File: src/rtl/imem_loader_ctrl.sv
// Loads a program into the instruction memory from a byte stream, then hands the
// memory over to the pipeline fetch port until the next load request.
module imem_loader_ctrl #(
    parameter int                 NB_INST   = 32,
    parameter int                 NB_ADDR   = 7,
    parameter int                 NB_BYTE   = 8,
    parameter logic [NB_INST-1:0] HALT_WORD = 32'hF800_0000
) (
    input  logic               i_clk,
    input  logic               i_reset,
    input  logic               i_start,
    input  logic               i_rx_valid,
    input  logic [NB_BYTE-1:0] i_rx_data,
    input  logic [NB_ADDR-1:0] i_pc_addr,
    input  logic               i_fetch_en,
    output logic               o_rx_ready,
    output logic [NB_ADDR-1:0] o_mem_addr,
    output logic [NB_INST-1:0] o_mem_data,
    output logic               o_mem_wr,
    output logic               o_mem_rd,
    output logic [NB_ADDR:0]   o_word_count,
    output logic               o_load_done,
    output logic               o_overflow
);

    typedef enum logic [1:0] {IDLE, LOAD, WRITE, DONE} state_t;

    state_t               state;
    logic [1:0]           byte_cnt;
    logic [NB_ADDR-1:0]   word_ptr;
    logic [NB_INST-1:0]   word_buf;
    logic                 pass_through;

    always_ff @(posedge i_clk or negedge i_reset) begin
        if (!i_reset) begin
            state        <= IDLE;
            byte_cnt     <= '0;
            word_ptr     <= '0;
            word_buf     <= '0;
            o_word_count <= '0;
            o_load_done  <= 1'b0;
            o_overflow   <= 1'b0;
        end else begin
            case (state)
                IDLE, DONE: begin
                    if (i_start) begin
                        state        <= LOAD;
                        byte_cnt     <= '0;
                        word_ptr     <= '0;
                        o_word_count <= '0;
                        o_load_done  <= 1'b0;
                        o_overflow   <= 1'b0;
                    end
                end
                LOAD: begin
                    // Shift in big-endian: first byte ends up in the top byte lane.
                    if (i_rx_valid) begin
                        word_buf <= {word_buf[NB_INST-NB_BYTE-1:0], i_rx_data};
                        byte_cnt <= byte_cnt + 2'd1;
                        if (byte_cnt == 2'd3) state <= WRITE;
                    end
                end
                WRITE: begin
                    word_ptr     <= word_ptr + 1'b1;
                    o_word_count <= o_word_count + 1'b1;
                    if (word_buf == HALT_WORD) begin
                        state       <= DONE;
                        o_load_done <= 1'b1;
                    end else if (word_ptr == {NB_ADDR{1'b1}}) begin
                        state       <= DONE;
                        o_load_done <= 1'b1;
                        o_overflow  <= 1'b1;
                    end else begin
                        state <= LOAD;
                    end
                end
                default: state <= IDLE;
            endcase
        end
    end

    // Memory port is muxed between the loader and the pipeline by state alone.
    always_comb begin
        pass_through = (state == IDLE) || (state == DONE);
        o_rx_ready   = (state == LOAD);
        o_mem_wr     = (state == WRITE);
        o_mem_data   = word_buf;
        o_mem_addr   = pass_through ? i_pc_addr : word_ptr;
        o_mem_rd     = pass_through & i_fetch_en;
    end

endmodule

File: config.mk
export PLATFORM = asap7
export DESIGN_NAME = imem_loader_ctrl
export DESIGN_NICKNAME = d
export VERILOG_FILES = /design/src/rtl/imem_loader_ctrl.sv
export SDC_FILE = /design/constraint.sdc
export NUM_CORES = 1
export LEC_CHECK = 0
export ABC_AREA = 1
export ABC_CLOCK_PERIOD_IN_PS = 360
export BUFFER_PORTS_ARGS = -buffer_cell BUFx4_ASAP7_75t_R
export CORE_MARGIN = 1
export CORE_UTILIZATION = 61
export CORNER = TC
export CTS_BUF_LIST = BUFx8_ASAP7_75t_R
export CTS_CLUSTER_DIAMETER = 5
export DETAILED_ROUTE_END_ITERATION = 16
export HOLD_SLACK_MARGIN = 15.0
export PLACE_DENSITY = 0.86
export SYNTH_ARGS = -nofsm -noshare
export SYNTH_HDL_FRONTEND = slang
export SYNTH_SLANG_ARGS = --single-unit
File: constraint.sdc
# times in ps, capacitances in fF
create_clock -name i_clk -period 360 [get_ports i_clk]
set_input_delay 36 -clock i_clk [delete_from_list [all_inputs] [get_ports i_clk]]
set_output_delay 36 -clock i_clk [all_outputs]
set_load 10 [all_outputs]
==> reports/metrics.cfg, run 1 <==
[die]
dieArea_um2=108
ios=72
core_region_area_um2=67.4
die_w_um=10.4
start_util_pct=63.7
row_count=30
die_y_um=10.4

[finish]
fill_cells=351
seq_area_um2=20.1
multiInputGateArea_um2=18.8
diodes=0
synthToLayoutAreaGrowth_pct=27.2
final_nets=467
drive_gt1_share_pct=23.3

[cts]
clock_sink_count=53
cts_tree=done
clk_path_buf_depth=2
clk_pin_slew_ps=17
insertion_delay_ps=49
clock-root-buffer=BUFx8
numCtsBuffers=5
ctsHtreeMaxLevel=2

[synth]
synth_top_area_share_pct=46.9
synth_top_area_cell=DFFASRHQNx1
yosysWarningCount=1
seq_area_frac_synth_pct=46.9
synthCells=322
mappedNetlistArea_um2=42.9
synthFlopType=DFFASRHQNx1
yosys-top-cells-count=INVx1, DFFASRHQNx1, NOR2x1
ys_ff_latch=53
synth_cell_types=30
synthArstFlopShare_pct=100
yosysMostFrequentCell=INVx1
syn_area_per_cell_um2=0.133
ys_top_cells_by_area=DFFASRHQNx1, NOR2x1, AO21x1, INVx1, NAND2x1

[grt]
track_usage_pct=9.36
grt_pass1_wl_um=1330
gr-total-overflow=0
grt_max_degree=54
first_global_vias=2923

[worst_setup_path]
cp.arrival_ps=309
crit_path_max_incr_delay_ps=78
crit_buf_inv=2
path_class=reg -> out
cp_max_fo=17
r2r_start=state[0]
start_kind=flop
path_common_cell=NOR2x1
cp-end-kind=primary output
crit_path_start=state[1]
crit_chain=INVx1 > NOR2x1 > NOR2x2 > NOR2x1 > AO21x1 > BUFx4
slowest_stage=DFFASRHQNx1
cp_top_family=simple AND/OR/NAND/NOR gates
critPathRequiredTime_ps=324

[detailed_routing]
wl_m4_um=82
wl_per_cell_um=1.59
m3_length_um=413
first_pass_iters=4
wl_um=806
drc_errors=0
ant_nets=0
dr.first_iter.drc_count=100
vias=3110
m2_length_um=289
vias_per_cell=6.13

[run_status]
outcome=complete, no violations

[power]
comb_power_share_pct=61.6
finalPower_mw=1.06
p_switching_mw=0.546
power_frac_clock_pct=10.3
ir_drop_uv=5490
p_per_area_nw_per_um2=19400
swShare_pct=51.7
internal-power_mw=0.511
seqPwrFrac_pct=28.1
p_leak_nw=38.5

[job]
drv_cap=0

[sta]
fin_crit_ps=345
finalWorstSetupSlack_ps=14.9
setup_viol=0
slew-limit-headroom_pct=51.3
tightest_slew_ps=156
finalSetupTns_ps=0
timing.fmax_mhz=2900
rsz0062_at_grt=false
hold_violations=0
post-route-period-util_pct=95.9
skew_ps=2.80
slew_viol_final=0

[hold_path]
min_path_type=in -> async

[placement]
preCtsSetupSlack_ps=67.3
gp_congestion=0.542
dp_hpwl_um=629
io_buffers=71

==> kinds of logic after synthesis <==
logic type / after synthesis / share of synthesized area (%)
flip-flops: 53 / 46.9
AO/OA/AOI/OAI: 74 / 16.8
buffers and inverters: 72 / 9.21
other: 1 / 0.102
AND/OR/NAND/NOR: 120 / 26.3
XOR/XNOR: 2 / 0.748
==> flip-flops by register name (all words and copies together) (netlist names) <==
register      flops
byte_cnt          2
o_load_done       1
o_mem_data       32
o_overflow        1
o_word_count      8
state             2
word_ptr          7
==> path summary, 6_finish.rpt <==
check	end	slack [ps]	depth (start not counted)
min	o_word_count[6]	17	2
min reg2reg	o_overflow	58	1
max in group asynchronous	word_ptr[3]	295	2
max reg2reg	byte_cnt[0]	67	7
max	o_mem_addr[6]	15	6
min in group i_clk	state[1]	24	3
==> layout make-up <==
| type | count | area share [%] |
|---|---|---|
| Multi-Input combinational cell | 196 | 34.5 |
| Clock buffer | 6 | 1.93 |
| Timing Repair Buffer | 77 | 14.2 |
| Tap cell | 60 | 3.21 |
| Inverter | 61 | 5.00 |
| Clock inverter | 1 | 0.0802 |
| Sequential cell | 53 | 36.8 |
| Tie cell | 53 | 4.25 |
==> metal layers <==
layer	part of all wire (%)	vias to the layer above	GRT usage, %
M1	-	1215	-
M2	36	1649	21.1
M3	51	203	19.0
M4	10	43	3.38
M5	2.7	0	2.17
M6	0	0	0
M7	0	-	0
==> power groups by stage <==
stage               registers, mW  clock network (mW)  logic, mW
global placement            0.299                   0      0.641
CTS                         0.297               0.110      0.649
global route                0.302               0.114      0.674
floorplan                   0.290                   0      0.520
detailed placement          0.300                   0      0.646
finish                      0.297               0.109      0.651
==> cell usage in the layout (no fill, tap or decap) <==
cell	n
OA21x2	2
TIEHIx1	53
NAND3x1	3
AO32x1	8
BUFx2	1
AOI21x1	6
NAND2x2	1
AO21x1	49
OAI21x1	5
AO21x2	2
NOR2x1	53
BUFx4	71
XOR2x2	2
DFFASRHQNx1	53
AND2x2	8
AOI22x1	1
NOR3x1	3
AND2x4	1
BUFx8	6
AO22x1	1
INVx3	1
NAND2x1	28
OR3x1	2
NOR2x2	2
AND4x1	8
INVx2	2
AND3x1	11
BUFx3	5
INVx1	59
==> timing repair <==
action	in CTS	in global routing
setup endpoints to repair	0	2
endpoints found under the hold margin	41	0
resized for setup	0	0
hold buffers	1	0
setup buffers	0	2
==> stage by stage <==
| step | hold WS, ps | cells | instance area [um2] | utilization [%] |
|---|---|---|---|---|
| 6_report | 16.8 | 507 | 54.5 | 81.0 |
| 5_1_grt | 22.4 | 507 | 54.5 | 81.0 |
| 4_1_cts | 22.9 | 505 | 54.4 | 80.7 |
| 3_5_place_dp | 58.8 | 497 | 53.2 | 79.0 |
| 3_3_place_gp | 57.8 | 497 | 53.2 | 79.0 |
| 2_1_floorplan | 14.8 | 374 | 45.2 | - |
No activity file was read; power rests on OpenSTA's default activity.
==> run 2, diff against run 1 <==
--- a/config.mk
+++ b/config.mk
@@ -5,7 +5,6 @@
 export SDC_FILE = /design/constraint.sdc
 export NUM_CORES = 1
 export LEC_CHECK = 0
-export ABC_AREA = 1
 export ABC_CLOCK_PERIOD_IN_PS = 360
 export BUFFER_PORTS_ARGS = -buffer_cell BUFx4_ASAP7_75t_R
 export CORE_MARGIN = 1
@@ -14,7 +13,7 @@
 export CTS_BUF_LIST = BUFx8_ASAP7_75t_R
 export CTS_CLUSTER_DIAMETER = 5
 export DETAILED_ROUTE_END_ITERATION = 16
-export HOLD_SLACK_MARGIN = 15.0
+export HOLD_SLACK_MARGIN = 6.0
 export PLACE_DENSITY = 0.86
 export SYNTH_ARGS = -nofsm -noshare
 export SYNTH_HDL_FRONTEND = slang
==> run 2 against run 1 <==
Effect of this change: sequential share of layout area up 2.2 points; non-clock buffer count down 3; hold slack worse by 12 ps; power up 3.5%; highest routed layer unchanged; count of clock-buffer cells in the layout down 1; global-route usage down 0.35 points.
==> reports/metrics.cfg, run 2 <==
[die]
row_count=29
ios=72
die_y_um=10.1
dieArea_um2=102
start_util_pct=63.6
core_region_area_um2=63.0
die_w_um=10.1

[worst_setup_path]
cp_max_fo=12
cp.arrival_ps=297
cp-end-kind=primary output
path_class=reg -> out
start_kind=flop
slowest_stage=DFFASRHQNx1
crit_buf_inv=2
critPathRequiredTime_ps=324
cp_top_family=flip-flops
crit_path_max_incr_delay_ps=80
crit_chain=BUFx3 > XOR2x2 > NAND2x1 > OA21x2 > BUFx4

[sta]
fin_crit_ps=333
rsz0062_at_grt=false
skew_ps=2.89
slew_viol_final=0
setup_viol=0
finalSetupTns_ps=0
tightest_slew_ps=123
timing.fmax_mhz=3010
slew-limit-headroom_pct=61.4
hold_violations=0
post-route-period-util_pct=92.4

[cts]
postCtsSetupBuffers=0
clock-root-buffer=BUFx8
clk_pin_slew_ps=18
cts_tree=done
clock_sink_count=53
cts-hold-fix-buffers=0
clk_path_buf_depth=2
numCtsBuffers=5
insertion_delay_ps=50
ctsHtreeMaxLevel=2

[grt]
grt_pass1_wl_um=1190
track_usage_pct=9.02
gr-total-overflow=0
first_global_vias=2776
grt_max_degree=54

[power]
p_per_area_nw_per_um2=21300
p_leak_nw=38.8
ir_drop_uv=5590
finalPower_mw=1.09

[synth]
ys_top_cells_by_area=DFFASRHQNx1, OA21x2, NAND2x1, INVx1, AO21x1
yosysMostFrequentCell=DFFASRHQNx1
yosysWarningCount=1
yosys-top-cells-count=DFFASRHQNx1, INVx1, OA21x2
seq_area_frac_synth_pct=50.1
syn_area_per_cell_um2=0.140
synth_cell_types=31
synthFlopType=DFFASRHQNx1
synthCells=286
synthArstFlopShare_pct=100
mappedNetlistArea_um2=40.1
synth_top_area_share_pct=50.1
ys_ff_latch=53
synth_top_area_cell=DFFASRHQNx1

[detailed_routing]
ant_nets=0
vias_per_cell=6.08
m3_length_um=347
m2_length_um=252
vias=2826
dr.first_iter.drc_count=38
first_pass_iters=3
wl_m4_um=78
routed.top_layer=M5
wl_um=712
drc_errors=0
wl_per_cell_um=1.53

[hold_path]
min_path_type=in -> async

[finish]
final_nets=426
fill_cells=352
synthToLayoutAreaGrowth_pct=28.2
finalInstanceArea_um2=51.4
layout_commonest_cell=BUFx4
diodes=0
layout_common_cells=BUFx4, DFFASRHQNx1, TIEHIx1
drive_gt1_share_pct=35.6
largest_reg_flops=32

[placement]
placed_cell_area_um2=50.3
gp_congestion=0.557
dp_hpwl_um=550
io_buffers=71

[run_status]
outcome=complete, no violations

[job]
drv_cap=0

## run 2: cell types whose count changed after synthesis, sizes merged, moves of 4 or more
cell,change
AND2,+5
AND5,+4
AO21,-28
AO32,-5
AOI21,-4
INV,-10
NAND2,+7
NOR2,-52
OA21,+34
OAI21,+5
OR2,+5
OR3,+6
## run 2: logic make-up after synthesis
family	count (synthesis)	synth area share, %
AOI/OAI and AO/OA	77	19.5
adders and majority gates	1	0.327
other	1	0.109
and+or+nand+nor	88	20.3
xor gates and xnor gates	2	0.800
DFF	53	50.1
buffers and inverters	64	8.88
## run 2: where the power goes
part           internal, mW  switching, mW  total [mW]
clock network        0.0495         0.0535       0.103
logic                 0.252          0.432       0.684
registers             0.245         0.0617       0.307
## run 2: final timing paths
kind,from,end,slack (ps),cells after the start
worst max register to register,state[1],o_mem_data[7],79,4
max in group asynchronous,i_reset,word_ptr[1],320,1
worst min register to register,o_overflow,o_overflow,58,1
worst max-delay path,state[0],o_mem_addr[0],27,5
worst min-delay path,i_reset,o_mem_data[0],5,1
min in group i_clk,i_start,o_overflow,24,3
## run 2: timing repair
action / CTS / global route
gates resized for setup: 0 / 1
endpoints found under the setup margin: 0 / 1
endpoints found under the hold margin: 0 / 0
## run 2: layout make-up
cell class	instances	area (um2)	area share, %
Clock buffer	5	0.875	1.70
Clock inverter	3	0.160	0.312
Inverter	51	2.30	4.48
Multi-Input combinational cell	168	16.4	31.9
Sequential cell	53	20.1	39.1
Tap cell	58	1.69	3.29
Tie cell	53	2.32	4.51
Timing Repair Buffer	74	7.57	14.7
## run 2: worst reg2reg max path, delay by kind of cell, from the launching register on
kind,cells,stage delay (ps)
AND/OR/NAND/NOR,2,108
flip-flops,1,91
buffers and inverters,1,51
AO/OA/AOI/OAI,1,15
## run 2: per-layer routing
metal	up-vias	track usage [%]
M7	-	0
M6	0	0
M5	0	3.04
M4	46	3.73
M3	171	18.3
M2	1495	19.3
M1	1114	-
## run 2: stage by stage
| step | instances | hold WS (ps) | worst slack, ps | utilization [%] |
|---|---|---|---|---|
| global placement | 457 | 58.7 | 72.0 | 79.9 |
| floorplan | 338 | 14.8 | 105 | - |
| finish | 465 | 5.12 | 27.2 | 81.6 |
| CTS | 465 | 9.14 | 8.01 | 81.6 |
| global route | 465 | 7.55 | 20.1 | 81.6 |
| detailed placement | 457 | 59.1 | 63.8 | 79.9 |
